<file path="src/rtl/alarm_sequencer.sv">
// alarm_sequencer: receives the comparator's sound_alarm level, rings a
// square-wave buzzer on its rising edge, and handles snooze, stop and an
// automatic ring timeout counted in sec_tick strobes.
// Optional build macro: ALARM_BEEP_EN gates the tone with a 1 s on / 1 s off
// beep cadence while ringing.
module alarm_sequencer #(
  parameter int TONE_DIV    = 4,
  parameter int RING_SECS   = 60,
  parameter int SNOOZE_SECS = 300,
  parameter int MAX_SNOOZE  = 3
) (
  input  logic       clk,
  input  logic       reset,
  input  logic       sound_alarm,
  input  logic       alarm_enable,
  input  logic       sec_tick,
  input  logic       snooze_btn,
  input  logic       stop_btn,
  output logic       buzzer,
  output logic       alarm_active,
  output logic       snoozing,
  output logic [3:0] snooze_left
);

  // Widths hold 0..PARAM-1; a parameter of 1 still needs one bit.
  localparam int TW = (TONE_DIV    > 1) ? $clog2(TONE_DIV)    : 1;
  localparam int RW = (RING_SECS   > 1) ? $clog2(RING_SECS)   : 1;
  localparam int SW = (SNOOZE_SECS > 1) ? $clog2(SNOOZE_SECS) : 1;

  localparam logic [TW-1:0] TONE_LAST = TW'(TONE_DIV - 1);
  localparam logic [RW-1:0] RING_LAST = RW'(RING_SECS - 1);
  localparam logic [SW-1:0] SNZ_LAST  = SW'(SNOOZE_SECS - 1);

  typedef enum logic [1:0] {IDLE, RINGING, SNOOZE} state_t;

  state_t        state;
  logic          sa_prev;
  logic          tone;
  logic [TW-1:0] tone_cnt;
  logic [RW-1:0] ring_cnt;
  logic [SW-1:0] snz_cnt;
  logic          trigger;
  logic          tone_nxt;
  logic          gate_nxt;

`ifdef ALARM_BEEP_EN
  logic          beep_phase;
`endif

  // Rising edge of the match level and the next tone / gate values while ringing.
  always_comb begin
    trigger  = sound_alarm & ~sa_prev;
    tone_nxt = tone ^ (tone_cnt == TONE_LAST);
`ifdef ALARM_BEEP_EN
    gate_nxt = beep_phase ^ sec_tick;
`else
    gate_nxt = 1'b1;
`endif
  end

  // Sequencer: state, counters and all registered outputs.
  always_ff @(posedge clk) begin
    if (reset) begin
      state        <= IDLE;
      sa_prev      <= 1'b1;
      tone         <= 1'b0;
      tone_cnt     <= '0;
      ring_cnt     <= '0;
      snz_cnt      <= '0;
      buzzer       <= 1'b0;
      alarm_active <= 1'b0;
      snoozing     <= 1'b0;
      snooze_left  <= 4'd0;
`ifdef ALARM_BEEP_EN
      beep_phase   <= 1'b0;
`endif
    end else begin
      sa_prev <= sound_alarm;
      if (stop_btn || !alarm_enable) begin
        // Stop and disarm override everything else; snooze_left is kept.
        state        <= IDLE;
        tone         <= 1'b0;
        tone_cnt     <= '0;
        ring_cnt     <= '0;
        snz_cnt      <= '0;
        buzzer       <= 1'b0;
        alarm_active <= 1'b0;
        snoozing     <= 1'b0;
      end else begin
        case (state)
          IDLE: begin
            if (trigger) begin
              state        <= RINGING;
              snooze_left  <= 4'(MAX_SNOOZE);
              ring_cnt     <= '0;
              tone_cnt     <= '0;
              tone         <= 1'b0;
              buzzer       <= 1'b0;
              alarm_active <= 1'b1;
`ifdef ALARM_BEEP_EN
              beep_phase   <= 1'b1;
`endif
            end
          end
          RINGING: begin
            if (snooze_btn && snooze_left != 4'd0) begin
              state        <= SNOOZE;
              snooze_left  <= snooze_left - 4'd1;
              snz_cnt      <= '0;
              ring_cnt     <= '0;
              tone_cnt     <= '0;
              tone         <= 1'b0;
              buzzer       <= 1'b0;
              alarm_active <= 1'b0;
              snoozing     <= 1'b1;
            end else if (sec_tick && ring_cnt == RING_LAST) begin
              state        <= IDLE;
              ring_cnt     <= '0;
              tone_cnt     <= '0;
              tone         <= 1'b0;
              buzzer       <= 1'b0;
              alarm_active <= 1'b0;
            end else begin
              // Keep ringing: advance the tone divider and the second count.
              tone     <= tone_nxt;
              tone_cnt <= (tone_cnt == TONE_LAST) ? '0 : tone_cnt + 1'b1;
              buzzer   <= tone_nxt & gate_nxt;
              if (sec_tick) ring_cnt <= ring_cnt + 1'b1;
`ifdef ALARM_BEEP_EN
              beep_phase <= gate_nxt;
`endif
            end
          end
          SNOOZE: begin
            if (sec_tick) begin
              if (snz_cnt == SNZ_LAST) begin
                state        <= RINGING;
                snz_cnt      <= '0;
                ring_cnt     <= '0;
                tone_cnt     <= '0;
                tone         <= 1'b0;
                buzzer       <= 1'b0;
                alarm_active <= 1'b1;
                snoozing     <= 1'b0;
`ifdef ALARM_BEEP_EN
                beep_phase   <= 1'b1;
`endif
              end else begin
                snz_cnt <= snz_cnt + 1'b1;
              end
            end
          end
          default: begin
            state        <= IDLE;
            buzzer       <= 1'b0;
            alarm_active <= 1'b0;
            snoozing     <= 1'b0;
          end
        endcase
      end
    end
  end

endmodule
</file>
<file path="config.mk">
export PLATFORM = ihp-sg13g2
export DESIGN_NAME = alarm_sequencer
export DESIGN_NICKNAME = d
export VERILOG_FILES = /design/src/rtl/alarm_sequencer.sv
export SDC_FILE = /design/constraint.sdc
export NUM_CORES = 1
export LEC_CHECK = 0
export ABC_AREA = 1
export BUFFER_PORTS_ARGS = -buffer_cell sg13g2_buf_1
export CAP_MARGIN = 20
export CORE_MARGIN = 20
export CORE_UTILIZATION = 55
export DETAILED_ROUTE_END_ITERATION = 10
export PLACE_DENSITY = 0.76
export REMOVE_ABC_BUFFERS = 1
export SETUP_SLACK_MARGIN = 0.3
export SYNTH_ARGS = -nofsm -noshare
export SYNTH_HDL_FRONTEND = slang
export SYNTH_SLANG_ARGS = --single-unit
</file>
<file path="constraint.sdc">
create_clock -name clk -period 1.4 [get_ports clk]
set_input_delay 0.28 -clock clk [delete_from_list [all_inputs] [get_ports clk]]
set_output_delay 0.28 -clock clk [all_outputs]
set_load 0.05 [all_outputs]
</file>
# ---- After elaboration in Yosys (flattened, before gate mapping)
# Cells that the tools add are included.
dict set report classes {
  addsub 4
  eq_ne 11
  n_mux 42
  n_bitwise 5
  n_reduce_logical 17
}
# operator n
set ops {}
lappend ops {{6-bit 2-to-1 mux} 6}
lappend ops {{9-bit 2-to-1 mux} 3}
lappend ops {{2-bit 2-to-1 mux} 11}
lappend ops {{6-bit case mux with 3 select lines} 1}
lappend ops {{9-bit case mux with 2 select lines} 1}
lappend ops {{4-bit AND reduction} 4}
lappend ops {{1-bit case mux with 3 select lines} 4}
lappend ops {{2-bit case mux with 3 select lines} 2}
lappend ops {{1-bit 2-to-1 mux} 11}
lappend ops {{9-bit by 1-bit adder with 9-bit output (second input constant)} 1}
lappend ops {{9-bit equality test (second input constant)} 1}
lappend ops {{4-bit 2-to-1 mux} 2}
lappend ops {{2-bit inequality test (second input constant)} 4}
lappend ops {{4-bit case mux with 2 select lines} 1}
lappend ops {{6-bit by 1-bit adder with 6-bit output (second input constant)} 1}
lappend ops {{6-bit equality test (second input constant)} 1}
lappend ops {{3-bit AND reduction} 2}
lappend ops {{5-bit AND reduction} 1}
lappend ops {{2-bit equality test (second input constant)} 2}
lappend ops {{4-bit inequality test (second input constant)} 1}
lappend ops {{2-bit nonzero test} 2}
lappend ops {{4-bit nonzero test} 1}
lappend ops {{4-bit by 1-bit subtractor with 4-bit output (second input constant)} 1}
lappend ops {{3-bit inequality test (second input constant)} 1}
lappend ops {{11 further kinds} 14}
dict set report word_totals {
  ff_bits 28
  inputBits 7
  out_inout_bits 7
  wordCells 89
}

# ---- Depth between registers and ports, before layout
# Gate-level depths: netlist of the first run.
dict set report depth {
  word_depth 5
  ltp_mapped 10
  depth_no_buf 10
}

# ---- Worst setup path before layout of the first run
# OpenSTA, ideal clock, no wires.
dict set report synth_path {
  path_kind {flip-flop to flip-flop}
  startpoint {register snooze_left[0]}
  endpoint {register ring_cnt[3]}
  setup_ns 0.126
  t_arrival_ns 1.014
  required_time_ns 1.274
  path_slack_ns 0.260
  stages_incl_launch_ff 9
  n_path_buf 1
  period_less_slack_ns 1.140
  path_cell_list {dfrbpq_1 -> nor2_2 -> nand3_1 -> nand2_2 -> nand3_1 -> nand4_1 -> buf_4 -> nand2_2 -> a21oi_2}
}
dict set report synth_via {
  elab_chain_len 4
  elab_cells_between_ends 6
  classes_between {eq/ne (1); mux (2); reduce/logical (3)}
}
# element line
set synth_lines {}
lappend synth_lines {{start, declared} 22} ;# output logic [3:0] snooze_left
lappend synth_lines {{start signal, assigned} 94} ;# snooze_left <= 4'(MAX_SNOOZE);
lappend synth_lines {{start signal, assigned} 108} ;# snooze_left <= snooze_left - 4'd1;
lappend synth_lines {{4-bit nonzero test *} 106} ;# if (snooze_btn && snooze_left != 4'd0) begin
lappend synth_lines {{1-bit logical AND *} 106}
lappend synth_lines {{4-bit inequality test (no line) or 6-bit 2-to-1 mux (tied branches)} n/a}
lappend synth_lines {{5-bit AND reduction (no line) or 6-bit case mux with 3 select lines (tied branches)} n/a}
lappend synth_lines {{end signal, assigned} 128} ;# if (sec_tick) ring_cnt <= ring_cnt + 1'b1;
lappend synth_lines {{end, declared} 40} ;# logic [RW-1:0] ring_cnt;
# Every way passes the cells marked *; elsewhere a longest branch is shown, timed or not.
# A chain may end at the register's enable or synchronous reset.

# ---- Final worst setup path of the first run
dict set report layout_path {
  startpoint {register snz_cnt[0]}
  endpoint {register ring_cnt[5]}
}
dict set report layout_via {
  elab_chain_len 3
}
# element line
set layout_lines {}
lappend layout_lines {{start, declared} 41} ;# logic [SW-1:0] snz_cnt;
lappend layout_lines {{start signal, assigned} 149} ;# snz_cnt <= snz_cnt + 1'b1;
lappend layout_lines {{9-bit equality test} 136} ;# if (snz_cnt == SNZ_LAST) begin
lappend layout_lines {{2-bit inequality test (no line)} n/a}
lappend layout_lines {{5-bit AND reduction (no line)} n/a}
# No other way between the ends.

==> impl_metrics.yaml, run 1 <==
status:
  status: "finished clean"
pwr:
  leakagePower_nw: 94.28
  max-vdd-ir-drop_uv: 5888
  power_density_nw_per_um2: 396.7
job:
  cap_violations: 0
sta:
  slew_viol_final: 0
  fin_crit_sh: 0.8221
  fin_skew_ns: 0.004015
  setup_viol: 0
  relSlewSlack: 0.9094
  fmax_mhz: 868.9
  tightest_slew_ns: 0.2272
  drv_fanout: 0
  tns_ns: 0
  rsz0062_at_grt: "true"
  hold_viol_final: 0
  finalCriticalPeriod_ns: 1.151
global_routing:
  grt_pass1_wl_mm: 7.862
  grt_max_degree: 9
  grt_usage: 0.05562
  grt_pass1_vias: 1386
  overflow: 0
  antenna_found_initial: 0
worst_setup_path:
  cp.buffers_inverters: 2
  r2r_cells: 9
  path_common_cell: "nand2_2"
  cp-start-kind: "flop"
  cp.depth: 9
  critical_path.cell_chain: "nand2_2, nor3_2, nand3_1, nand2_2, nand4_1, buf_4, buf_1, nand2_2, a21oi_2"
  path_class: "flop to flop"
  crit_family: "simple AND/OR/NAND/NOR gates"
  slowest_delay_ns: 0.21
  critPathArrivalTime_ns: 1.23
  endpoint_kind: "flop"
  slowest_stage: "dfrbpq_2"
  cp.required_ns: 1.48
  path_max_fanout: 8
synth:
  yosysTopAreaCellShare: 0.4790
  yosysTopAreaCell: "dfrbpq_1"
  netlist_instances: 190
  synth_area_leaders: "dfrbpq_1, nand2_1, a21oi_1"
  ys_seq_elements: 27
  yosys_most_used_dff: "dfrbpq_1"
  ys_seq_area_frac: 0.4790
  yosys_warnings: 1
  synth.most_common_cell: "nand2_1"
  synth_area_per_cell_um2: 14.53
  synth_area_um2: 2762
  synth_cell_types: 26
  ys_top_cells_by_count: "nand2_1, dfrbpq_1, inv_1, nor2_1, a21oi_1"
route:
  drt-total-wl_mm: 5.383
  ant_nets: 0
  wl_metal2_mm: 3.088
  wl_per_cell_um: 19.43
  dr.first_iter.drc_count: 113
  via_per_inst: 5.455
  wl_metal3_mm: 2.067
  wl_metal4_um: 218
  vias: 1511
  drc_errors: 0
  drt-pass1-iter-count: 4
clock_network:
  ctsRootBufferMaster: "buf_4"
  cts_tree: "done"
  cts_inserted_buffers: 5
  h-tree-depth: 2
  hold_buffers: 0
  clk_path_buf_depth: 2
  clkLatencyLatePin_ns: 0.20
  clk_pin_slew_ns: 0.05
  cts.sinks: 27
cells_and_area:
  drive_above_1_share: 0.2671
  antennaDiodeCount: 0
  syn_to_final_growth_pct: 28.45
  fin_nets: 285
  stdcell_area_um2: 3547
  fillerInstances: 217
floorplanning:
  die_width_um: 110.9
  core-area_um2: 4801
  num_tap_cells: 0
  die_h_um: 110.9
  num_rows: 18
  io_pins: 14
  start_util: 0.5752
  die-area_um2: 12290
place:
  placed_cell_area_um2: 3050
  dp_hpwl_mm: 3.410
  port_buffers: 13
  gp_congestion: 0.5103
worst_hold_path:
  hold_class: "input port to flop"
  hold_depth: 3
==> logic make-up (layout without fill, tap and decap cells) <==
kind of cell,count (synthesis),after routing,share of synthesized area
xor+xnor,6,6,0.03154
flops,27,27,0.4790
compound gates,35,35,0.1274
simple gates,94,94,0.2976
buf+inv,27,88,0.06176
other cells,1,27,0.002628
==> placed cells by master, fill, tap and decap left out, types with 3 or more instances in the layout <==
cell type,synthesis,final
tiehi,1,27
inv_2,2,7
a21oi_1,18,15
buf_1,1,55
nor3_1,5,4
dfrbpq_2,0,10
nand3_1,13,13
nor2b_2,3,4
nand4_1,3,3
dfrbpq_1,27,17
xnor2_1,3,3
nor2_1,20,14
o21ai_1,9,9
nand2_2,11,21
buf_4,1,6
nor2_2,6,12
xor2_1,3,3
nand2_1,29,19
a21oi_2,5,8
inv_1,21,16
==> report_power, final <==
group	switching, mW	internal, mW	total, mW
clock	0.166	0.134	0.301
sequential	0.00177	1.04	1.04
combinational	0.0431	0.0188	0.0620
==> worst min-delay path: stages <==
cell	delay [ns]
buf_1	0.05
inv_1	0.04
nand2_1	0.05
==> through the flow <==
| step | worst slack (ns) | hold slack [ns] | power, mW | utilization | instances |
|---|---|---|---|---|---|
| 3_3_place_gp | 0.1114 | 0.2760 | 1.102 | 0.6353 | 231 |
| 5_1_grt | 0.1652 | 0.2485 | 1.447 | 0.7389 | 277 |
| 3_5_place_dp | 0.03926 | 0.2839 | 1.103 | 0.6353 | 231 |
| 6_report | 0.2491 | 0.2624 | 1.407 | 0.7389 | 277 |
| 4_1_cts | 0.2931 | 0.2522 | 1.392 | 0.6686 | 244 |
| 2_1_floorplan | 0.08691 | 0.2654 | 1.089 | - | 213 |
==> registers in the layout, indices dropped and copies added (netlist names) <==
register / cells
tone: 1
state: 2
snooze_left: 4
tone_cnt: 2
ring_cnt: 6
snz_cnt: 9
buzzer: 1
snoozing: 1
sa_prev: 1
==> metal layers <==
| metal | share of wire | global-route usage | vias up |
|---|---|---|---|
| Metal1 | - | - | 784 |
| Metal2 | 0.57 | 0.1526 | 671 |
| Metal3 | 0.38 | 0.07977 | 52 |
| Metal4 | 0.040 | 0 | 4 |
| Metal5 | 0.0017 | 0 | - |
==> final timing paths <==
check / start / endpoint / slack, ns
max: snz_cnt[0]$_SDFFE_PP0P_ / ring_cnt[5]$_SDFFE_PP0P_ / 0.25
max reg2reg: snz_cnt[0]$_SDFFE_PP0P_ / ring_cnt[5]$_SDFFE_PP0P_ / 0.25
min reg2reg: snooze_left[3]$_SDFFE_PP0P_ / snooze_left[3]$_SDFFE_PP0P_ / 0.30
min: sound_alarm / sa_prev$_SDFF_PP1_ / 0.26
==> area by class of cell <==
class	count	area (µm²)	share of cell area
inverter	24	154.2	0.04348
clock inverter	1	5.443	0.001535
sequential	27	1341	0.3780
multi-input combinational	135	1346	0.3795
tie	27	196.0	0.05524
clock buffer	5	72.58	0.02046
timing repair buffer	58	431.8	0.1217
==> what timing repair did <==
action	4_1_cts	5_1_grt
gates resized for setup	9	30
setup endpoints to repair	16	22
pin swaps	3	23
setup buffers	7	33
cloned	0	0
(Power assumes the default switching activity.)
==> run 2: changes to the inputs <==
clock period = 1.2 ns   (was 1.4 ns; I/O delays follow)
==> impl_metrics.yaml, run 2 (synthesized netlist as in run 1, its figures left out) <==
place:
  dp_slack_ns: 0.04237
  gp_congestion: 0.4974
  dp_hpwl_mm: 3.534
  port_buffers: 13
  placed_cell_area_um2: 3052
  place_inst: 231
sta:
  whs_ns: 0.2304
  setup_viol: 0
  fin_skew_ns: 0.006600
  fin_ws_ns: 0.09531
  drv_fanout: 0
  finalCriticalPeriod_ns: 1.105
  rsz0062_at_grt: "true"
  fmax_mhz: 905.2
  slew_viol_final: 0
  tightest_slew_ns: 0.2257
  tns_ns: 0
  relSlewSlack: 0.9100
  fin_crit_sh: 0.9206
  hold_viol_final: 0
pwr:
  design_power_total_mw: 1.640
  max-vdd-ir-drop_uv: 4298
  power_density_nw_per_um2: 419.1
  leakagePower_nw: 85.16
worst_setup_path:
  cp-start-kind: "flop"
  endpoint_kind: "flop"
  path_max_fanout: 4
  path_class: "flop to flop"
  r2r_cells: 11
  cp.required_ns: 1.29
  critPathArrivalTime_ns: 1.19
floorplanning:
  core-area_um2: 4801
  io_pins: 14
  die-area_um2: 12290
  die_width_um: 110.9
  die_h_um: 110.9
  num_tap_cells: 0
  start_util: 0.5752
  num_rows: 18
global_routing:
  grt_max_degree: 9
  grt_usage: 0.06889
  overflow: 0
  antenna_found_initial: 0
  grt_pass1_vias: 1498
  grt_pass1_wl_mm: 9.302
route:
  wl_metal2_mm: 3.430
  dr.first_iter.drc_count: 104
  wl_per_cell_um: 20.47
  wl_metal4_um: 412
  drt-total-wl_mm: 6.060
  drt-pass1-iter-count: 4
  vias: 1614
  wl_metal3_mm: 2.217
  drc_errors: 0
  via_per_inst: 5.453
  ant_nets: 0
job:
  cap_violations: 0
cells_and_area:
  fin_cells: 296
  final_common_cell: "buf_1"
  fin_nets: 304
  top_register: "snz_cnt"
  stdcell_area_um2: 3914
  drive_above_1_share: 0.3784
  antennaDiodeCount: 0
  reg_top3: "snz_cnt (9), ring_cnt (6), snooze_left (4)"
  final_cell_mix: "buf_1, tiehi, nand2_2"
  largest_register_ffs: 9
  finish.utilization: 0.8152
  syn_to_final_growth_pct: 41.72
worst_hold_path:
  hold_class: "input port to flop"
  hold_depth: 2
clock_network:
  ctsRootBufferMaster: "buf_4"
  clk_pin_slew_ns: 0.05
  cts_tree: "done"
  h-tree-depth: 2
  cts_inserted_buffers: 5
  hold_buffers: 0
  clk_path_buf_depth: 2
  cts.sinks: 27
  clkLatencyLatePin_ns: 0.20
status:
  status: "finished clean"
[run 2: cell count changes in the layout (fill, tap and decap cells not counted), sizes merged]
| cell | before | now |
|---|---|---|
| buf | 63 | 82 |
[run 2: final timing paths]
path	endpoint	slack, ns	start
worst min-delay path	snooze_left[2]$_SDFFE_PP0P_	0.23	reset
worst min register to register	tone_cnt[1]$_SDFFE_PP0P_	0.30	tone_cnt[1]$_SDFFE_PP0P_
worst max-delay path	snz_cnt[3]$_SDFFE_PP0P_	0.1	snz_cnt[1]$_SDFFE_PP0P_
worst max register to register	snz_cnt[3]$_SDFFE_PP0P_	0.1	snz_cnt[1]$_SDFFE_PP0P_
[run 2: layout make-up]
class | instances | area, µm²
fill | 174 | 887.2
multi-input combinational | 135 | 1428
sequential | 27 | 1346
clock buffer | 5 | 72.58
tie | 27 | 196.0
inverter | 24 | 166.9
clock inverter | 1 | 5.443
timing repair buffer | 77 | 698.5
[run 2: critical path: stages, from the launching register on]
cell and delay [ns]:
dfrbpq_2 0.21, nand2_2 0.07, nor3_2 0.12, buf_1 0.10, buf_2 0.07, buf_1 0.07
buf_1 0.07, nand2_2 0.06, nand2_2 0.04, a21oi_2 0.09, o21ai_1 0.06, a21oi_1 0.05
[run 2: what timing repair did]
| item | 4_1_cts | 5_1_grt |
|---|---|---|
| setup buffers | 45 | 14 |
| pin swaps | 21 | 20 |
| gates resized for setup | 48 | 40 |
| setup endpoints to repair | 28 | 30 |
[run 2: power breakdown]
part           total, mW  switching [mW]  internal (mW)
Combinational     0.0744          0.0513         0.0231
Clock              0.347           0.190          0.157
Sequential          1.22         0.00178           1.22
[run 2: routing by layer]
metal   vias to the layer above  part of all wire  GRT usage
Metal2                      732              0.57     0.1984
Metal5                        -                 0          0
Metal1                      822                 -          -
Metal4                        0             0.068   0.001186
Metal3                       60              0.37    0.09091
==> run 3: changes to the inputs <==
ABC_AREA = unset   (was 1)
==> impl_metrics.yaml, run 3 <==
status:
  status: "finished clean"
worst_setup_path:
  critPathArrivalTime_ns: 1.23
  path_class: "flop to flop"
  path_max_fanout: 2
  cp-start-kind: "flop"
  endpoint_kind: "flop"
  cp.required_ns: 1.28
synth:
  yosysTopAreaCell: "dfrbpq_1"
  synth_area_leaders: "dfrbpq_1, o21ai_1, nand3_1"
  synth_cell_types: 34
  yosys_most_used_dff: "dfrbpq_1"
  synth.most_common_cell: "dfrbpq_1"
  yosys_warnings: 1
  netlist_instances: 194
  ys_seq_area_frac: 0.4445
  synth_area_per_cell_um2: 15.34
  ys_seq_elements: 27
  ys_top_cells_by_count: "dfrbpq_1, nor2_1, o21ai_1, nand3_1, a21oi_1"
  yosysTopAreaCellShare: 0.4445
  synth_area_um2: 2976
route:
  drt-pass1-iter-count: 4
  dr.first_iter.drc_count: 140
  drc_errors: 0
  via_per_inst: 5.923
  vias: 1700
  drt-total-wl_mm: 6.078
  ant_nets: 0
  wl_per_cell_um: 21.18
sta:
  relSlewSlack: 0.9114
  fin_crit_sh: 0.9636
  slew_viol_final: 0
  fmax_mhz: 864.9
  fin_skew_ns: 0.007148
  rsz0062_at_grt: "true"
  finalCriticalPeriod_ns: 1.156
  hold_viol_final: 0
  fin_ws_ns: 0.04373
  whs_ns: 0.2275
  drv_fanout: 0
  tns_ns: 0
  setup_viol: 0
  tightest_slew_ns: 0.2222
cells_and_area:
  final_cell_mix: "buf_1, tiehi, o21ai_1"
  reg_top3: "snz_cnt (9), ring_cnt (6), snooze_left (4)"
  top_register: "snz_cnt"
  fin_cells: 287
  stdcell_area_um2: 3899
  largest_register_ffs: 9
  drive_above_1_share: 0.2091
  finish.utilization: 0.7855
  antennaDiodeCount: 0
  syn_to_final_growth_pct: 31.04
  fin_nets: 295
  fillerInstances: 221
  final_common_cell: "buf_1"
clock_network:
  cts.sinks: 27
  cts_inserted_buffers: 5
  clk_pin_slew_ns: 0.05
  ctsRootBufferMaster: "buf_4"
  clkLatencyLatePin_ns: 0.20
  hold_buffers: 0
  cts_tree: "done"
  clk_path_buf_depth: 2
  h-tree-depth: 2
pwr:
  leakagePower_nw: 89.07
  p_int_mw: 1.402
  clkPwrFrac: 0.209
  p_sw_uw: 238.7
  max-vdd-ir-drop_uv: 3769
  comb_power_share: 0.048
  swShare: 0.1455
  seqPwrFrac: 0.742
  design_power_total_mw: 1.641
  power_density_nw_per_um2: 420.8
floorplanning:
  die_h_um: 113.6
  num_tap_cells: 0
  die-area_um2: 12890
  num_rows: 18
  io_pins: 14
  start_util: 0.5994
  core-area_um2: 4964
  die_width_um: 113.6
global_routing:
  grt_max_degree: 8
  grt_usage: 0.06469
  antenna_found_initial: 0
  overflow: 0
  grt_pass1_vias: 1560
  grt_pass1_wl_mm: 9.273
place:
  dp_hpwl_mm: 4.168
  port_buffers: 13
  dp_slack_ns: -0.01203
  place_inst: 252
  gp_congestion: 0.4820
  placed_cell_area_um2: 3348
worst_hold_path:
  hold_class: "input port to flop"
job:
  cap_violations: 0
==> run 3: power groups by stage <==
| stage | Sequential (mW) | Combinational (mW) | Clock, mW |
|---|---|---|---|
| floorplan | 1.24 | 0.0351 | 0 |
| CTS | 1.22 | 0.0726 | 0.355 |
| global placement | 1.23 | 0.0632 | 0 |
| detailed placement | 1.23 | 0.0648 | 0 |
| global route | 1.22 | 0.0874 | 0.395 |
| finish | 1.22 | 0.0793 | 0.343 |
==> run 3: path summary, 6_finish.rpt <==
path         cells after the start  slack, ns                    start               endpoint
min                              2       0.23              sound_alarm     sa_prev$_SDFF_PP1_
max                              8       0.04  snz_cnt[0]$_SDFFE_PP0P_  snoozing$_SDFFE_PP0P_
max reg2reg                      8       0.04  snz_cnt[0]$_SDFFE_PP0P_  snoozing$_SDFFE_PP0P_
min reg2reg                      2       0.30      buzzer$_SDFFE_PP0P_    buzzer$_SDFFE_PP0P_
==> run 3: critical path: stages, from the launching register on <==
cell,delay [ns]
dfrbpq_2,0.19
nand4_1,0.15
buf_1,0.11
buf_2,0.08
nor4_2,0.19
buf_1,0.13
o21ai_1,0.07
a21oi_1,0.09
nor2_1,0.04
==> run 3: kinds of logic (layout without fill, tap and decap cells) <==
kind of cell	after synthesis	count (layout)	share of synthesized area
DFF	27	27	0.4445
other	1	27	0.002439
AOI/OAI and AO/OA	44	44	0.1555
and+or+nand+nor	101	101	0.3189
buffers and inverters	16	83	0.05427
xor gates and xnor gates	5	5	0.02439
==> run 3: what timing repair did <==
action	CTS	global route
setup buffers	19	10
cloned	0	0
resized for setup	44	15
pin swaps	28	27
setup endpoints to repair	30	30
==> run 3: layer usage <==
metal   wire length (µm)  up-vias  global-route usage
Metal5                 0        -                   0
Metal1                 -      872                   -
Metal2              3356      759              0.1764
Metal4               431        0            0.004561
Metal3              2291       69             0.08979
==> run 3: layout make-up <==
class | instances | area (µm²) | area share
tie cells | 27 | 196.0 | 0.05026
inverters | 10 | 59.88 | 0.01536
clock buffers | 5 | 72.58 | 0.01861
multi-input cells | 150 | 1593 | 0.4086
repair buffers | 67 | 626.0 | 0.1605
flip-flops and latches | 27 | 1346 | 0.3453
clock inverters | 1 | 5.443 | 0.001396
